==> config.mk <==
export PLATFORM = ihp-sg13g2
export DESIGN_NAME = dmem_arbiter_flat
export DESIGN_NICKNAME = d
export VERILOG_FILES = /design/src/rtl/dmem_arbiter_pkg.sv /design/src/rtl/dmem_arbiter_if.sv /design/src/rtl/dmem_arbiter_rr_picker.sv /design/src/rtl/dmem_arbiter.sv /design/src/flat_wrapper.sv
export SDC_FILE = /design/constraint.sdc
export NUM_CORES = 1
export LEC_CHECK = 0
export BUFFER_PORTS_ARGS = -buffer_cell sg13g2_buf_4
export CORE_UTILIZATION = 49
export DETAILED_ROUTE_END_ITERATION = 6
export PLACE_DENSITY = 0.82
export REMOVE_ABC_BUFFERS = 1
export SLEW_MARGIN = 0
export SYNTH_ARGS = -nofsm -noshare
export SYNTH_HDL_FRONTEND = slang
export SYNTH_SLANG_ARGS = --single-unit
==> constraint.sdc <==
create_clock -name clock -period 1.4 [get_ports clock]
set_input_delay 0.07 -clock clock [delete_from_list [all_inputs] [get_ports clock]]
set_output_delay 0.07 -clock clock [all_outputs]
set_load 0.1 [all_outputs]
==> src/rtl/dmem_arbiter_pkg.sv <==
// Shared types and helpers for the round-robin data-memory arbiter.
// The state encoding is fixed so that waveforms and dumps stay comparable across revisions.
package dmem_arbiter_pkg;

  localparam int DefNumCores = 4;
  localparam int DefWidth    = 12;
  localparam int DefDepth    = 1024;

  typedef enum logic [1:0] {
    ST_IDLE   = 2'd0,
    ST_ACCESS = 2'd1,
    ST_RDWAIT = 2'd2,
    ST_DONE   = 2'd3
  } arbState_e;

  // Increment an index and wrap it back to zero at the modulus.
  function automatic int wrapInc(input int idx, input int modulus);
    return (idx + 1 >= modulus) ? 0 : idx + 1;
  endfunction

endpackage

==> src/rtl/dmem_arbiter_if.sv <==
// Core-side bus of the data-memory arbiter: flattened per-core requests in, shared ack/rdata out.
// The cores drive through the master modport; the arbiter sits on the slave modport.
interface dmem_arbiter_if #(
  parameter int NUM_CORES  = 4,
  parameter int WIDTH      = 12,
  parameter int ADDR_WIDTH = 10
);

  logic [NUM_CORES-1:0]            req;
  logic [NUM_CORES-1:0]            writeEn;
  logic [NUM_CORES*ADDR_WIDTH-1:0] addr;
  logic [NUM_CORES*WIDTH-1:0]      wdata;
  logic [NUM_CORES-1:0]            coreDone;
  logic [NUM_CORES-1:0]            ack;
  logic [WIDTH-1:0]                rdata;

  modport master (
    output req, writeEn, addr, wdata, coreDone,
    input  ack, rdata
  );

  modport slave (
    input  req, writeEn, addr, wdata, coreDone,
    output ack, rdata
  );

endinterface

==> src/rtl/dmem_arbiter_rr_picker.sv <==
// Combinational round-robin picker: returns the first requester found scanning up from ptr,
// wrapping modulo NUM_CORES.
module rr_picker
  import dmem_arbiter_pkg::*;
#(
  parameter int NUM_CORES = 4,
  parameter int SEL_WIDTH = $clog2(NUM_CORES)
) (
  input  logic [NUM_CORES-1:0] req_i,
  input  logic [SEL_WIDTH-1:0] ptr_i,
  output logic                 grantValid_o,
  output logic [SEL_WIDTH-1:0] grantIdx_o
);

  // Walk from the farthest offset back toward ptr so the nearest requester is written last.
  always_comb begin
    int idx;
    grantValid_o = 1'b0;
    grantIdx_o   = '0;
    idx          = 0;
    for (int k = NUM_CORES - 1; k >= 0; k--) begin
      idx = int'(ptr_i) + k;
      if (idx >= NUM_CORES) begin
        idx = idx - NUM_CORES;
      end
      if (req_i[SEL_WIDTH'(idx)]) begin
        grantValid_o = 1'b1;
        grantIdx_o   = SEL_WIDTH'(idx);
      end
    end
  end

endmodule

==> src/rtl/dmem_arbiter.sv <==
// Round-robin arbiter serialising NUM_CORES cores onto one single-port data memory,
// sequencing its 1-cycle write / 2-cycle read timing and returning a one-cycle ack.
module dmem_arbiter
  import dmem_arbiter_pkg::*;
#(
  parameter int NUM_CORES  = DefNumCores,
  parameter int WIDTH      = DefWidth,
  parameter int DEPTH      = DefDepth,
  parameter int ADDR_WIDTH = $clog2(DEPTH),
  parameter int SEL_WIDTH  = $clog2(NUM_CORES)
) (
  input  logic                  clock,
  input  logic                  reset,
  dmem_arbiter_if.slave         bus,
  output logic                  mem_writeEn,
  output logic [ADDR_WIDTH-1:0] mem_address,
  output logic [WIDTH-1:0]      mem_dataIn,
  input  logic [WIDTH-1:0]      mem_dataOut,
  output logic                  processDone
);

  arbState_e stateQ, stateD;

  logic [SEL_WIDTH-1:0]  ptrQ, ptrD;
  logic [SEL_WIDTH-1:0]  selQ, selD;
  logic [NUM_CORES-1:0]  ackQ, ackD;
  logic [WIDTH-1:0]      rdataQ, rdataD;
  logic                  memWeQ, memWeD;
  logic [ADDR_WIDTH-1:0] memAddrQ, memAddrD;
  logic [WIDTH-1:0]      memDataQ, memDataD;
  logic                  procDoneQ;

  logic                  grantValid;
  logic [SEL_WIDTH-1:0]  grantIdx;
  logic                  grantWrite;
  logic [ADDR_WIDTH-1:0] grantAddr;
  logic [WIDTH-1:0]      grantData;

  rr_picker #(
    .NUM_CORES (NUM_CORES),
    .SEL_WIDTH (SEL_WIDTH)
  ) picker (
    .req_i        (bus.req),
    .ptr_i        (ptrQ),
    .grantValid_o (grantValid),
    .grantIdx_o   (grantIdx)
  );

  // Select the winning core's slice out of the flattened request buses.
  always_comb begin
    grantWrite = 1'b0;
    grantAddr  = '0;
    grantData  = '0;
    for (int i = 0; i < NUM_CORES; i++) begin
      if (grantIdx == SEL_WIDTH'(i)) begin
        grantWrite = bus.writeEn[i];
        grantAddr  = bus.addr[i*ADDR_WIDTH +: ADDR_WIDTH];
        grantData  = bus.wdata[i*WIDTH +: WIDTH];
      end
    end
  end

  // Everything the winner needs is captured at grant, so a core dropping req afterwards
  // cannot disturb its own access.
  always_comb begin
    stateD   = stateQ;
    ptrD     = ptrQ;
    selD     = selQ;
    ackD     = ackQ;
    rdataD   = rdataQ;
    memWeD   = memWeQ;
    memAddrD = memAddrQ;
    memDataD = memDataQ;
    unique case (stateQ)
      ST_IDLE: begin
        if (grantValid) begin
          selD     = grantIdx;
          memAddrD = grantAddr;
          memDataD = grantData;
          memWeD   = grantWrite;
          stateD   = ST_ACCESS;
        end
      end
      ST_ACCESS: begin
        memWeD = 1'b0;
        if (memWeQ) begin
          ackD   = NUM_CORES'(1) << selQ;
          stateD = ST_DONE;
        end else begin
          stateD = ST_RDWAIT;
        end
      end
      ST_RDWAIT: begin
        rdataD = mem_dataOut;
        ackD   = NUM_CORES'(1) << selQ;
        stateD = ST_DONE;
      end
      ST_DONE: begin
        ackD   = '0;
        ptrD   = SEL_WIDTH'(wrapInc(int'(selQ), NUM_CORES));
        stateD = ST_IDLE;
      end
      default: begin
        stateD = ST_IDLE;
      end
    endcase
  end

  always_ff @(posedge clock) begin
    if (reset) begin
      stateQ    <= ST_IDLE;
      ptrQ      <= '0;
      selQ      <= '0;
      ackQ      <= '0;
      rdataQ    <= '0;
      memWeQ    <= 1'b0;
      memAddrQ  <= '0;
      memDataQ  <= '0;
      procDoneQ <= 1'b0;
    end else begin
      stateQ    <= stateD;
      ptrQ      <= ptrD;
      selQ      <= selD;
      ackQ      <= ackD;
      rdataQ    <= rdataD;
      memWeQ    <= memWeD;
      memAddrQ  <= memAddrD;
      memDataQ  <= memDataD;
      procDoneQ <= &bus.coreDone;
    end
  end

  assign bus.ack     = ackQ;
  assign bus.rdata   = rdataQ;
  assign mem_writeEn = memWeQ;
  assign mem_address = memAddrQ;
  assign mem_dataIn  = memDataQ;
  assign processDone = procDoneQ;

endmodule
==> src/flat_wrapper.sv <==
// flat-port wrapper written by rule: the top's interface ports become plain ports
module dmem_arbiter_flat import dmem_arbiter_pkg::*;
#(
  parameter int NUM_CORES  = DefNumCores,
  parameter int WIDTH      = DefWidth,
  parameter int DEPTH      = DefDepth,
  parameter int ADDR_WIDTH = $clog2(DEPTH),
  parameter int SEL_WIDTH  = $clog2(NUM_CORES)
)
  (clock, reset, mem_writeEn, mem_address, mem_dataIn, mem_dataOut, processDone, bus_req, bus_writeEn, bus_addr, bus_wdata, bus_coreDone, bus_ack, bus_rdata);
  dmem_arbiter_if #(.NUM_CORES(NUM_CORES), .WIDTH(WIDTH), .ADDR_WIDTH(ADDR_WIDTH)) bus_i ();
  input  logic clock;
  input  logic reset;
  output logic mem_writeEn;
  output logic [ADDR_WIDTH-1:0] mem_address;
  output logic [WIDTH-1:0] mem_dataIn;
  input  logic [WIDTH-1:0] mem_dataOut;
  output logic processDone;
  input wire logic [$bits(bus_i.req)-1:0] bus_req;
  input wire logic [$bits(bus_i.writeEn)-1:0] bus_writeEn;
  input wire logic [$bits(bus_i.addr)-1:0] bus_addr;
  input wire logic [$bits(bus_i.wdata)-1:0] bus_wdata;
  input wire logic [$bits(bus_i.coreDone)-1:0] bus_coreDone;
  output wire logic [$bits(bus_i.ack)-1:0] bus_ack;
  output wire logic [$bits(bus_i.rdata)-1:0] bus_rdata;
  assign bus_i.req = bus_req;
  assign bus_i.writeEn = bus_writeEn;
  assign bus_i.addr = bus_addr;
  assign bus_i.wdata = bus_wdata;
  assign bus_i.coreDone = bus_coreDone;
  assign bus_ack = bus_i.ack;
  assign bus_rdata = bus_i.rdata;
  dmem_arbiter #(.NUM_CORES(NUM_CORES), .WIDTH(WIDTH), .DEPTH(DEPTH), .ADDR_WIDTH(ADDR_WIDTH), .SEL_WIDTH(SEL_WIDTH)) u_core (.clock(clock), .reset(reset), .bus(bus_i), .mem_writeEn(mem_writeEn), .mem_address(mem_address), .mem_dataIn(mem_dataIn), .mem_dataOut(mem_dataOut), .processDone(processDone));
endmodule
### Yosys cells after proc, flatten, opt, wreduce, memory -nomap -nowiden

Cells that the tools add are included.
Widths: inputs -> output; s select.

| operators by class | value |
|---|---|
| $add $sub $neg | 8 |
| order comparisons | 9 |
| eq/ne operators | 8 |
| shifts and indexed selects | 1 |
| muxes and demuxes | 44 |
| reduce and logical (&&, ||, !) cells | 8 |

Operators by type and width:

| operator | count |
|---|---|
| $mux 12 | 4 |
| $mux 10 | 4 |
| $mux 2 | 10 |
| $mux 1 | 18 |
| $lt 2x4->1 const B | 4 |
| $ge 3x3->1 const B | 4 |
| $pmux 4 s3 | 1 |
| $bmux 1 s2 | 4 |
| $eq 2x2->1 const B | 4 |
| $pmux 2 s4 | 1 |
| $sub 2x1->2 const B | 4 |
| $add 2x1->3 const B | 2 |
| $add 2x2->3 const B | 2 |
| $reduce_and 2->1 | 3 |
| $eq 2x1->1 const B | 2 |
| $logic_not 2->1 | 2 |
| $mux 4 | 1 |
| $ne 2x1->1 const B | 2 |
| $reduce_and 4->1 | 1 |
| $shl 1x2->4 const A | 1 |
| $ge 2x3->1 const B | 1 |
| $reduce_bool 3->1 | 1 |
| $pmux 1 s2 | 1 |
| $reduce_bool 2->1 | 1 |

| storage, ports and cells | value |
|---|---|
| register bits after elaboration | 46 |
| bits of input ports | 114 |
| output and inout port bits | 40 |
| logic and storage cells | 87 |

### Logic depth before layout (Yosys ltp)

Gate-level depths: netlist (run 1).

| depth | value |
|---|---|
| depth after elaboration | 17 |
| mapped depth | 7 |
| gate-level depth less buffers | 5 |

### Hierarchy

From an unflattened synthesis (run 1), not the netlist that was laid out.

| second synthesis, totals | value |
|---|---|
| cell total of the unflattened synthesis | 254 |
| area total of the unflattened synthesis | 4,817.2 sq um |

Modules (own cells, without submodules):

| module | instances | cells each | area each (sq um) | sequential area each (sq um) |
|---|---|---|---|---|
| dmem_arbiter | 1 | 242 | 4,686.6 | 2,253.5 |
| rr_picker | 1 | 12 | 130.6 | 0.0 |

### Least setup slack after synthesis (run 1)

OpenSTA, ideal clock, no wires.

| timing path | value |
|---|---|
| path kind | register to register |
| start | register u_core.memWeQ (netlist: u_core.mem_writeEn) |
| end | register u_core.ackQ[0] (netlist: u_core.bus.ack[0]) |
| library setup time | 125 ps |
| arrival time | 1,027 ps |
| data required time | 1,275 ps |
| path slack | 248 ps |
| stages on the path, launching flop included | 5 |
| buffers on the path | 0 |
| period minus slack after synthesis | 1,152 ps |
| cells stage by stage | dfrbpq_1 > a21oi_1 > nor3_1 > a22oi_1 > nor2_1 |

| between the ends | value |
|---|---|
| cells in the longest elaborated chain, start to end | 2 |

Ends and longest elaborated chain:

| element | RTL line | source |
|---|---|---|
| start: declaration | dmem_arbiter.sv:28 | `logic memWeQ, memWeD;` |
| start signal: assignment | dmem_arbiter.sv:126 | `memWeQ <= memWeD;` |
| $ne 2x1->1 (no line) | n/a |  |
| $reduce_and 2->1 (no line) | n/a |  |
| end signal: assignment | dmem_arbiter.sv:124 | `ackQ <= ackD;` |
| end: declaration | dmem_arbiter.sv:26 | `logic [NUM_CORES-1:0] ackQ, ackD;` |

Every way passes these cells.
A chain may end at the register's enable or synchronous reset.

### Final worst setup path (run 1)

| timing path | value |
|---|---|
| start | register u_core.ptrQ[1] |
| end | register u_core.memDataQ[6] (netlist: u_core.mem_dataIn[6]) |

| between the ends | value |
|---|---|
| cells in the longest elaborated chain, start to end | 15 |
| elaborated cells between the ends (all ways) | 44 |
| classes of those cells | add/sub (7); order compare (4); eq/ne (3); mux (28); reduce/logical (2) |

Ends and longest elaborated chain:

| element | RTL line | source |
|---|---|---|
| start: declaration | dmem_arbiter.sv:24 | `logic [SEL_WIDTH-1:0] ptrQ, ptrD;` |
| start signal: assignment | dmem_arbiter.sv:122 | `ptrQ <= ptrD;` |
| $add 2x2->3 | dmem_arbiter_rr_picker.sv:22 | `idx = int'(ptr_i) + k;` |
| $ge 3x3->1 / $sub 2x1->2 (equally long branches) | dmem_arbiter_rr_picker.sv:23, dmem_arbiter_rr_picker.sv:24 |  |
| $mux 2 | dmem_arbiter_rr_picker.sv:23 | `if (idx >= NUM_CORES) begin` |
| $bmux 1 s2 | dmem_arbiter_rr_picker.sv:26 | `if (req_i[SEL_WIDTH'(idx)]) begin` |
| $mux 1 (implied by the code) (2 in series) | dmem_arbiter_rr_picker.sv:26 |  |
| $mux 2 (4 in series) | dmem_arbiter_rr_picker.sv:26 |  |
| $logic_not 2->1 | dmem_arbiter.sv:55 | `if (grantIdx == SEL_WIDTH'(i)) begin` |
| $mux 12 (4 in series) | dmem_arbiter.sv:55 |  |
| end signal: assignment | dmem_arbiter.sv:128 | `memDataQ <= memDataD;` |
| end: declaration | dmem_arbiter.sv:30 | `logic [WIDTH-1:0] memDataQ, memDataD;` |

Several ways; a longest one is shown, not always the timed one. The select of a mux whose other input is x is not followed.

==> results of run 1 <==
critical path, stage by stage (launching register included):
cell and delay, ns:
dfrbpq_2 0.25, nor2b_1 0.16, a22oi_1 0.09, buf_2 0.12
buf_1 0.12, buf_2 0.13, and3_1 0.09, o21ai_1 0.10
a21oi_1 0.08
cell type report:
cell class / count / area share (%)
sequential: 46 / 28.0
clock buffer: 9 / 1.62
clock inverter: 2 / 0.135
tie: 46 / 4.14
multi-input combinational: 241 / 30.1
timing repair buffer: 208 / 33.8
inverter: 31 / 2.16
power by group through the flow:
stage	Sequential, mW	Combinational (mW)	Clock (mW)
floorplan	2.33	0.246	0
global placement	1.98	1.02	0
detailed placement	1.99	1.03	0
CTS	1.97	1.04	0.556
global route	1.97	1.13	0.609
finish	1.97	1.06	0.548
cells in the final DEF, fill, tap and decap left out, types with 2 or more instances in the layout:
master         count
a21o_1             5
a21oi_1           63
a221oi_1          26
a22oi_1            5
and2_1             3
and3_1            22
buf_1             35
buf_2             10
buf_4            162
dfrbpq_1          45
dlygate4sd3_1     10
inv_1             32
nand2_1           31
nand2b_1           7
nand3_1            3
nor2_1            14
nor2b_1            3
nor3_1             2
o21ai_1           47
tiehi             46
cells by family (layout without fill, tap and decap cells):
logic type      Yosys count  count (layout)  share of synthesized area (%)
compound gates          147             147                           29.0
simple gates             91              91                           16.4
buf+inv                  61             250                           9.74
flops                    46              46                           43.4
mux                       2               2                           1.08
other cells               1              46                          0.140
xor+xnor                  1               1                          0.279
sequential cells by signal, indices dropped and copies added (netlist names):
name and count:
u_core.stateQ 2, u_core.bus.ack 4, u_core.mem_address 10, u_core.processDone 1, u_core.selQ 2, u_core.bus.rdata 12, u_core.mem_writeEn 1, u_core.mem_dataIn 12
u_core.ptrQ 2
what timing repair did:
action | 4_1_cts | 5_1_grt
resized for setup | 0 | 2
hold endpoints to repair | 5 | 5
hold buffers | 5 | 5
setup endpoints to repair | 0 | 14
setup buffers | 0 | 4
metrics by stage:
step                      setup WS (ns)  power, mW
after global routing             0.0244       3.71
after floorplan                  -0.781       2.58
after CTS                     0.0000888       3.57
after global placement            0.146       3.00
final                             0.129       3.57
after detailed placement         0.0181       3.02
path summary, 6_finish.rpt:
kind	startpoint	to	slack, ns	cells past startpoint
max	u_core.ptrQ[1]	u_core.mem_dataIn[6]	0.13	8
min	mem_dataOut[5]	u_core.bus.rdata[5]	0.02	3
max reg2reg	u_core.ptrQ[1]	u_core.mem_dataIn[6]	0.13	8
min reg2reg	u_core.bus.rdata[6]	u_core.bus.rdata[6]	0.30	2
metal layers:
metal / routed length (um) / part of all wire (%) / vias up
Metal1: - / - / 1703
Metal2: 9060 / 58 / 1528
Metal3: 5770 / 37 / 103
Metal5: 14 / 0.090 / -
Metal4: 663 / 4.3 / 4
==> flow_metrics.env, run 1 <==
export IMPL_post_place_cells=558
export IMPL_setup_viol=0
export IMPL_postRouteAntennaNets=0
export IMPL_cts_buffers=9
export IMPL_detail_route_vias_per_cell=5.73
export IMPL_power_density_cell_area_nw_per_um2=443
export IMPL_grt_util_metal2_pct=31.9
export IMPL_worst_ep_required_time_ns=1.51
export IMPL_arrival_ns=1.38
export IMPL_dpl_hpwl_um=12600
export IMPL_clock_path_buffers=2
export IMPL_status="complete, no violations"
export IMPL_routed_via_count=3338
export IMPL_gpl_final_weighted_congestion=0.579
export IMPL_area_overhead_vs_synth_pct=55.2
export IMPL_count_of_synthesis_stage_warnings_from_yosys=1
export IMPL_finalWirelength_um=15500
export IMPL_holdWs_ns=0.0236
export IMPL_totalNegativeSetupSlack_ns=0
export IMPL_combinationalPowerShare_pct=29.7
export IMPL_clk_latency_ns=0.23
export IMPL_grt_setup_unrepaired="no"
export IMPL_fraction_of_final_layout_cells_sized_beyond_drive_strength_1_pct=30.5
export IMPL_hold_class="input pin to flop"
export IMPL_buffer_ports_inserted=153
export IMPL_skew_ns=0.00440
export IMPL_netlist_cell_type_count=31
export IMPL_power_switching_mw=1.02
export IMPL_timing_worst_setup_path_type="flop to flop"
export IMPL_clkTransAtPathRegs_ns=0.05
export IMPL_grt_start_max_net_pins=9
export IMPL_clock_fmax_mhz=787
export IMPL_vdd_drop_max_uv=5780
export IMPL_synth_most_common_cell="a21oi_1"
export IMPL_routed_wire_length_per_instance_um=26.6
export IMPL_clock_root_buffer="buf_4"
export IMPL_diodes=0
export IMPL_syn_area_um2=5200
export IMPL_timing_critical_path_from_type="flop"
export IMPL_worst_slew_pin_slew_ns=0.301
export IMPL_min_tclk_post_route_ns=1.27
export IMPL_post_route_drc_count=0
export IMPL_row_count=26
export IMPL_maxCapViolations=0
export IMPL_tap_cells=0
export IMPL_top_usage_layer="Metal2"
export IMPL_hold_violations=0
export IMPL_clock_tree_from_tritoncts="done"
export IMPL_cts_htree_levels=3
export IMPL_core_um2=10100
export IMPL_io_pin_count=154
export IMPL_post_layout_util_pct=79.9
export IMPL_final_cell_count_no_fill=583
export IMPL_antenna_violations_before_repair=0
export IMPL_dieHeight_um=138
export IMPL_seq_area_um2=2260
export IMPL_design_area_um2=8060
export IMPL_part_of_the_power_in_the_clock_network_pct=15.3
export IMPL_design_die_area_um2=19000
export IMPL_global_route_overflow_total=0
export IMPL_seq_area_frac_synth_pct=43.4
export IMPL_synth_top_cell_area_share_pct=43.4
export IMPL_critical_path_peak_fanout=8
export IMPL_drt_first_iter_violations=239
export IMPL_fill_cells=436
export IMPL_power_report_internal_total_mw=2.56
export IMPL_post_synth_most_frequent_cells="a21oi_1 (63), o21ai_1 (47), dfrbpq_1 (46)"
export IMPL_worst_slew_margin_rel_pct=88.0
export IMPL_timing_critical_path_to_type="flop"
export IMPL_nNetsFinal=697
export IMPL_drv_fanout=0
export IMPL_cts_sinks=46
export IMPL_multi_input_combinational_cell_area_um2=2430
export IMPL_global_route_usage_total_pct=11.0
export IMPL_initial_utilization_pct=51.5
export IMPL_global_route_wire_length_before_repair_um=23600
export IMPL_total_leakage_power_nw=191
export IMPL_first_global_vias=3354
export IMPL_pwr_share_seq_pct=55.0
export IMPL_synth_top_cell_by_area="dfrbpq_1"
export IMPL_min_period_over_period_pct=90.8
export IMPL_groute_layer_metal4_usage_pct=0.365
export IMPL_synth_seq_cells=46
export IMPL_metal3_usage_pct=14.2
export IMPL_placed_area_um2=7720
export IMPL_synthesis_instances=349
export IMPL_swShare_pct=28.5
export IMPL_die_width_um=138
export IMPL_number_of_slew_limit_violations_in_the_final_report=0
export IMPL_top_cells_by_area_in_the_synthesized_netlist="dfrbpq_1 (43%), a21oi_1 (11%), o21ai_1 (8.2%)"
export IMPL_postSynth_topFlopCell="dfrbpq_1"
export IMPL_drt_pre_antenna_iters=5
export IMPL_postSynthAreaPerCell_um2=14.9
No activity file was read; power rests on OpenSTA's default activity.
==> inputs of run 2 (changes only) <==
- ABC_AREA: unset -> 1
- CORE_UTILIZATION: 49 -> 48
- PLACE_DENSITY: 0.82 -> 0.81
==> run 2 against run 1 <==
The run now ends with setup timing unresolved. Synthesized cell count up 6.3%. Via count down 2.5%. Largest power group is now combinational cells. Combinational power up 110%. Design area up 5.8%. Highest routed layer is now Metal4. Critical path depth up 7. Largest cell class unchanged. Clock skew about the same. Sequential power up 10%. Register-to-register slack worse by 0.25 ns. Clock power down 0.7%.
==> flow_metrics.env, run 2 <==
export IMPL_regToRegEndpoint="u_core.mem_dataIn[0]"
export IMPL_postRouteAntennaNets=0
export IMPL_fraction_of_final_layout_cells_sized_beyond_drive_strength_1_pct=39.9
export IMPL_io_pin_count=154
export IMPL_synthesis_instances=371
export IMPL_placed_area_um2=7800
export IMPL_hold_class="input pin to flop"
export IMPL_maxCapViolations=0
export IMPL_routed_wire_length_per_instance_um=24.3
export IMPL_timing_rr_start="u_core.ptrQ[0]"
export IMPL_grt_start_max_net_pins=9
export IMPL_min_path_cells=3
export IMPL_setup_viol=23
export IMPL_design_die_area_um2=19000
export IMPL_tap_cells=0
export IMPL_fill_cells=370
export IMPL_buffer_ports_inserted=153
export IMPL_core_um2=10000
export IMPL_first_global_vias=3349
export IMPL_dieHeight_um=138
export IMPL_worst_slew_pin_slew_ns=0.245
export IMPL_timing_critical_path_to_type="flop"
export IMPL_diodes=0
export IMPL_row_count=26
export IMPL_dpl_hpwl_um=11800
export IMPL_skew_ns=0.00416
export IMPL_cts_sinks=46
export IMPL_clkTransAtPathRegs_ns=0.05
export IMPL_post_synth_most_frequent_cells="nand2_1 (69), a21oi_1 (54), o21ai_1 (50)"
export IMPL_post_layout_util_pct=84.9
export IMPL_gpl_final_weighted_congestion=0.615
export IMPL_synth_most_common_cell="nand2_1"
export IMPL_top_cells_by_area_in_the_synthesized_netlist="dfrbpq_1 (45%), nand2_1 (9.9%), a21oi_1 (9.7%)"
export IMPL_design_area_um2=8530
export IMPL_failed_checks="setup timing"
export IMPL_min_tclk_post_route_ns=1.52
export IMPL_area_overhead_vs_synth_pct=68.6
export IMPL_min_period_over_period_pct=109
export IMPL_count_of_synthesis_stage_warnings_from_yosys=1
export IMPL_finalWirelength_um=15400
export IMPL_netlist_cell_type_count=24
export IMPL_clock_fmax_mhz=658
export IMPL_drv_fanout=0
export IMPL_global_route_overflow_total=0
export IMPL_seq_area_um2=2260
export IMPL_total_leakage_power_nw=184
export IMPL_timing_critical_path_from_type="flop"
export IMPL_cts_htree_levels=3
export IMPL_mostFrequentLayoutCells="buf_4 (164), nand2_1 (52), o21ai_1 (50)"
export IMPL_postSynth_topFlopCell="dfrbpq_1"
export IMPL_metal4RoutedLength_um=655
export IMPL_clock_root_buffer="buf_4"
export IMPL_postSynthAreaPerCell_um2=13.6
export IMPL_wl_metal3_um=6710
export IMPL_timing_critical_path_from="u_core.ptrQ[0]"
export IMPL_worst_slew_margin_rel_pct=90.2
export IMPL_clock_path_buffers=2
export IMPL_drt_first_iter_violations=248
export IMPL_hold_violations=0
export IMPL_global_route_usage_total_pct=10.3
export IMPL_timing_final_ws_setup_ns=-0.121
export IMPL_power_density_cell_area_nw_per_um2=582
export IMPL_cts_buffers=9
export IMPL_worstHoldEndpoint="u_core.bus.rdata[6]"
export IMPL_clock_tree_from_tritoncts="done"
export IMPL_critical_path_peak_fanout=7
export IMPL_vdd_drop_max_uv=4810
export IMPL_worst_ep_required_time_ns=1.52
export IMPL_clk_latency_ns=0.23
export IMPL_nNetsFinal=748
export IMPL_detail_route_vias_per_cell=5.14
export IMPL_wl_metal2_um=8040
export IMPL_multi_input_combinational_cell_area_um2=2500
export IMPL_synth_top_cell_by_area="dfrbpq_1"
export IMPL_routed_via_count=3256
export IMPL_syn_area_um2=5060
export IMPL_seq_area_frac_synth_pct=44.5
export IMPL_global_route_wire_length_before_repair_um=22200
export IMPL_synth_seq_cells=46
export IMPL_number_of_cell_instances_on_the_worst_register_to_register_path=15
export IMPL_timing_worst_setup_path_type="flop to flop"
export IMPL_layout_commonest_cell="buf_4"
export IMPL_die_width_um=138
export IMPL_worstHoldStart="mem_dataOut[6]"
export IMPL_post_route_drc_count=0
export IMPL_antenna_violations_before_repair=0
export IMPL_drt_pre_antenna_iters=4
export IMPL_arrival_ns=1.64
export IMPL_initial_utilization_pct=50.4
export IMPL_synth_top_cell_area_share_pct=44.5
export IMPL_number_of_slew_limit_violations_in_the_final_report=0
export IMPL_reg2reg_slack_ns=-0.12
export IMPL_grt_setup_unrepaired="yes"
export IMPL_status="finished with violations"
[run 2: area by class of cell]
type	count	share of cell area, %
sequential	46	26.5
timing repair buffer	224	35.9
clock buffer	9	1.53
clock inverter	2	0.128
multi-input combinational	268	29.3
tie	46	3.91
inverter	39	2.72
[run 2: repair_timing]
item | in CTS | in global routing
setup buffers | 13 | 7
hold buffers | 5 | 5
endpoints found under the hold margin | 4 | 5
gates resized for setup | 13 | 40
endpoints found under the setup margin | 22 | 25
pin swaps | 13 | 17
[run 2: worst max path at each step]
stage                                       to  slack [ns]  cells after the start
final                     u_core.mem_dataIn[0]       -0.12                     15
after global routing      u_core.mem_dataIn[0]       -0.23                     15
after CTS                 u_core.mem_dataIn[1]      -0.005                     15
after detailed placement  u_core.mem_dataIn[1]       -0.13                     11
after global placement    u_core.mem_dataIn[1]       -0.05                     13
after floorplan             u_core.mem_writeEn       -0.27                      9
[run 2: metal layers]
metal,share of wire (%),vias to the layer above,global-route usage [%]
Metal4,4.3,0,0.122
Metal1,-,1728,-
Metal2,52,1430,25.7
Metal5,0,-,0
Metal3,44,98,16.6
[run 2: kinds of logic after synthesis]
kind of cell              after synthesis  share of synthesized area (%)
and+or+nand+nor                       155                           25.6
DFF                                    46                           44.5
buffers and inverters                  56                           8.75
other                                   1                          0.143
xor gates and xnor gates                2                          0.574
AOI/OAI and AO/OA                     111                           20.4
[run 2: metrics by stage]
step | worst slack [ns] | std cells | hold slack (ns) | TNS, ns | power (mW)
2_1_floorplan | -0.265 | 399 | 0.126 | -4.94 | 3.42
3_3_place_gp | -0.0514 | 594 | 0.219 | -0.412 | 4.17
3_5_place_dp | -0.125 | 594 | 0.215 | -1.72 | 4.21
4_1_cts | -0.00531 | 623 | 0.000800 | -0.00531 | 4.81
5_1_grt | -0.227 | 634 | -0.000959 | -4.01 | 5.18
6_report | -0.121 | 634 | 0.0151 | -1.83 | 4.96
[run 2: power breakdown]
group          switching, mW  total (mW)  internal, mW
registers             0.0982        2.17          2.08
logic                   1.40        2.25         0.849
clock network          0.303       0.544         0.241
total                   1.80        4.96          3.17
[run 2: worst max-delay path, stage by stage, from the launching register on]
cell	delay, ns
dfrbpq_2	0.24
buf_2	0.11
xnor2_1	0.10
nand2_1	0.10
nand2_2	0.05
nand2_2	0.06
nand3_1	0.08
nand2_2	0.12
buf_2	0.11
nand2_2	0.06
inv_4	0.05
buf_8	0.09
nand2_1	0.04
nand3_1	0.07
nor2b_1	0.10
nor2_1	0.05
==> inputs of run 3 (changes only) <==
- BUFFER_PORTS_ARGS: -buffer_cell sg13g2_buf_4 -> -buffer_cell sg13g2_buf_2
- MAX_ROUTING_LAYER: unset -> Metal4
==> run 3 against run 2 <==
The run still ends with setup timing unresolved. Combinational power shrank 11%. Clock-buffer cell count is the same. Sequential cell count stayed put. Largest cell class is now multi-input gates. Power is 5.2% lower. Critical endpoint is now u_core.mem_address[3].
==> flow_metrics.env, run 3 (synthesis results as in run 2) <==
export IMPL_mostFrequentLayoutCells="buf_2 (164), o21ai_1 (50), tiehi (46)"
export IMPL_io_pin_count=154
export IMPL_fraction_of_final_layout_cells_sized_beyond_drive_strength_1_pct=41.7
export IMPL_seq_area_um2=2260
export IMPL_number_of_cell_instances_on_the_worst_register_to_register_path=13
export IMPL_area_overhead_vs_synth_pct=49.0
export IMPL_min_tclk_post_route_ns=1.42
export IMPL_vdd_drop_max_uv=10300
export IMPL_dpl_worst_slack_ns=-0.0617
export IMPL_drt_first_iter_violations=198
export IMPL_dpl_hpwl_um=11100
export IMPL_routed_wire_length_per_instance_um=22.5
export IMPL_clock_fmax_mhz=702
export IMPL_setup_viol=6
export IMPL_fill_cells=474
export IMPL_worstHoldStart="mem_dataOut[6]"
export IMPL_wl_metal3_um=6250
export IMPL_holdWs_ns=0.0133
export IMPL_finalWirelength_um=13900
export IMPL_worstHoldEndpoint="u_core.bus.rdata[6]"
export IMPL_maxCapViolations=0
export IMPL_worst_slew_pin_slew_ns=0.227
export IMPL_detail_route_vias_per_cell=5.13
export IMPL_cts_buffers=9
export IMPL_nNetsFinal=731
export IMPL_clock_path_buffers=2
export IMPL_final_cell_count_no_fill=617
export IMPL_drv_fanout=0
export IMPL_global_route_overflow_total=0
export IMPL_skew_ns=0.00392
export IMPL_failed_checks="setup timing"
export IMPL_post_route_drc_count=0
export IMPL_worst_slew_margin_rel_pct=90.9
export IMPL_postRouteAntennaNets=0
export IMPL_arrival_ns=1.53
export IMPL_global_route_usage_total_pct=13.3
export IMPL_tap_cells=0
export IMPL_clk_latency_ns=0.23
export IMPL_timing_critical_path_to_type="flop"
export IMPL_core_um2=10000
export IMPL_min_path_cells=3
export IMPL_post_layout_util_pct=75.1
export IMPL_timing_critical_path_from_type="flop"
export IMPL_clock_tree_from_tritoncts="done"
export IMPL_dieHeight_um=138
export IMPL_cts_sinks=46
export IMPL_multi_input_combinational_cell_area_um2=2530
export IMPL_min_period_over_period_pct=102
export IMPL_worst_ep_required_time_ns=1.50
export IMPL_clock_root_buffer="buf_4"
export IMPL_routed_via_count=3167
export IMPL_first_global_vias=3287
export IMPL_reg2reg_slack_ns=-0.02
export IMPL_cts_htree_levels=3
export IMPL_drt_pre_antenna_iters=4
export IMPL_antenna_violations_before_repair=0
export IMPL_row_count=26
export IMPL_layout_commonest_cell="buf_2"
export IMPL_hold_violations=0
export IMPL_status="finished with violations"
export IMPL_total_leakage_power_nw=210
export IMPL_grt_setup_unrepaired="yes"
export IMPL_timing_rr_start="u_core.ptrQ[0]"
export IMPL_global_route_wire_length_before_repair_um=20600
export IMPL_totalNegativeSetupSlack_ns=-0.0718
export IMPL_critical_path_peak_fanout=8
export IMPL_die_width_um=138
export IMPL_hold_class="input pin to flop"
export IMPL_number_of_slew_limit_violations_in_the_final_report=0
export IMPL_power_density_cell_area_nw_per_um2=624
export IMPL_diodes=0
export IMPL_wl_metal2_um=7200
export IMPL_regToRegEndpoint="u_core.mem_address[3]"
export IMPL_metal4RoutedLength_um=428
export IMPL_timing_worst_setup_path_type="flop to flop"
export IMPL_buffer_ports_inserted=153
export IMPL_initial_utilization_pct=50.4
export IMPL_grt_start_max_net_pins=9
export IMPL_timing_final_ws_setup_ns=-0.0236
export IMPL_gpl_final_weighted_congestion=0.751
export IMPL_post_place_cells=586
export IMPL_design_die_area_um2=19000
export IMPL_clkTransAtPathRegs_ns=0.05
export IMPL_highest_signal_layer="Metal4"
run 3: changes by cell type in the layout (fill, tap and decap cells not counted):
cell,delta
nand2_2,+10
nor2_2,+1
nand2_1,-10
buf_2,+152
a21oi_1,+2
dlygate4sd3_1,-3
nor2_1,-1
inv_2,-1
buf_8,-1
buf_1,-10
inv_1,+1
buf_4,-155
a21oi_2,-2
run 3: worst max path at each step:
stage / to / startpoint / slack (ns) / cells past startpoint
after floorplan: u_core.mem_writeEn / u_core.ptrQ[0] / -0.27 / 9
after global routing: u_core.mem_writeEn / u_core.ptrQ[0] / -0.12 / 14
after CTS: u_core.mem_address[4] / u_core.ptrQ[0] / -0.01 / 12
final: u_core.mem_address[3] / u_core.ptrQ[0] / -0.02 / 13
after global placement: u_core.mem_writeEn / u_core.ptrQ[0] / 0.004 / 14
after detailed placement: u_core.mem_writeEn / u_core.ptrQ[0] / -0.06 / 17
run 3: critical path, cell delays in order, from the launching register on:
cell      delay (ns)
dfrbpq_2        0.26
xor2_1          0.18
nand2_2         0.08
nand2_2         0.04
nand2_2         0.06
nand3_1         0.06
nand2_2         0.11
nor2_2          0.11
buf_2           0.10
buf_8           0.08
nand2_2         0.05
nand2_2         0.04
a21oi_2         0.03
a21oi_1         0.08
run 3: cell type report:
class	count	share of cell area, %
Clock inverter	2	0.144
Tie cell	46	4.43
Inverter	39	3.06
Timing Repair Buffer	207	27.2
Clock buffer	9	1.73
Sequential cell	46	29.9
Multi-Input combinational cell	268	33.6
run 3: power breakdown:
| group | switching [mW] | internal [mW] | total, mW |
|---|---|---|---|
| combinational | 1.36 | 0.651 | 2.01 |
| sequential | 0.0877 | 2.08 | 2.16 |
| clock | 0.289 | 0.241 | 0.530 |
| total | 1.74 | 2.97 | 4.71 |
run 3: what timing repair did:
item	CTS	global route
setup buffers	6	9
endpoints found under the setup margin	22	23
gates resized for setup	12	49
endpoints found under the hold margin	3	3
hold buffers	4	3
pin swaps	5	22
run 3: through the flow:
| stage | power [mW] | area (um^2) |
|---|---|---|
| 6_report | 4.71 | 7540 |
| 5_1_grt | 4.93 | 7540 |
| 4_1_cts | 4.58 | 7210 |
| 3_5_place_dp | 4.00 | 6900 |
| 3_3_place_gp | 3.96 | 6900 |
| 2_1_floorplan | 3.42 | 5170 |
run 3: layer usage:
layer,GRT usage (%),vias up
Metal3,15.6,89
Metal4,0.293,0
Metal2,23.4,1385
Metal1,-,1693
Metal5,-,-
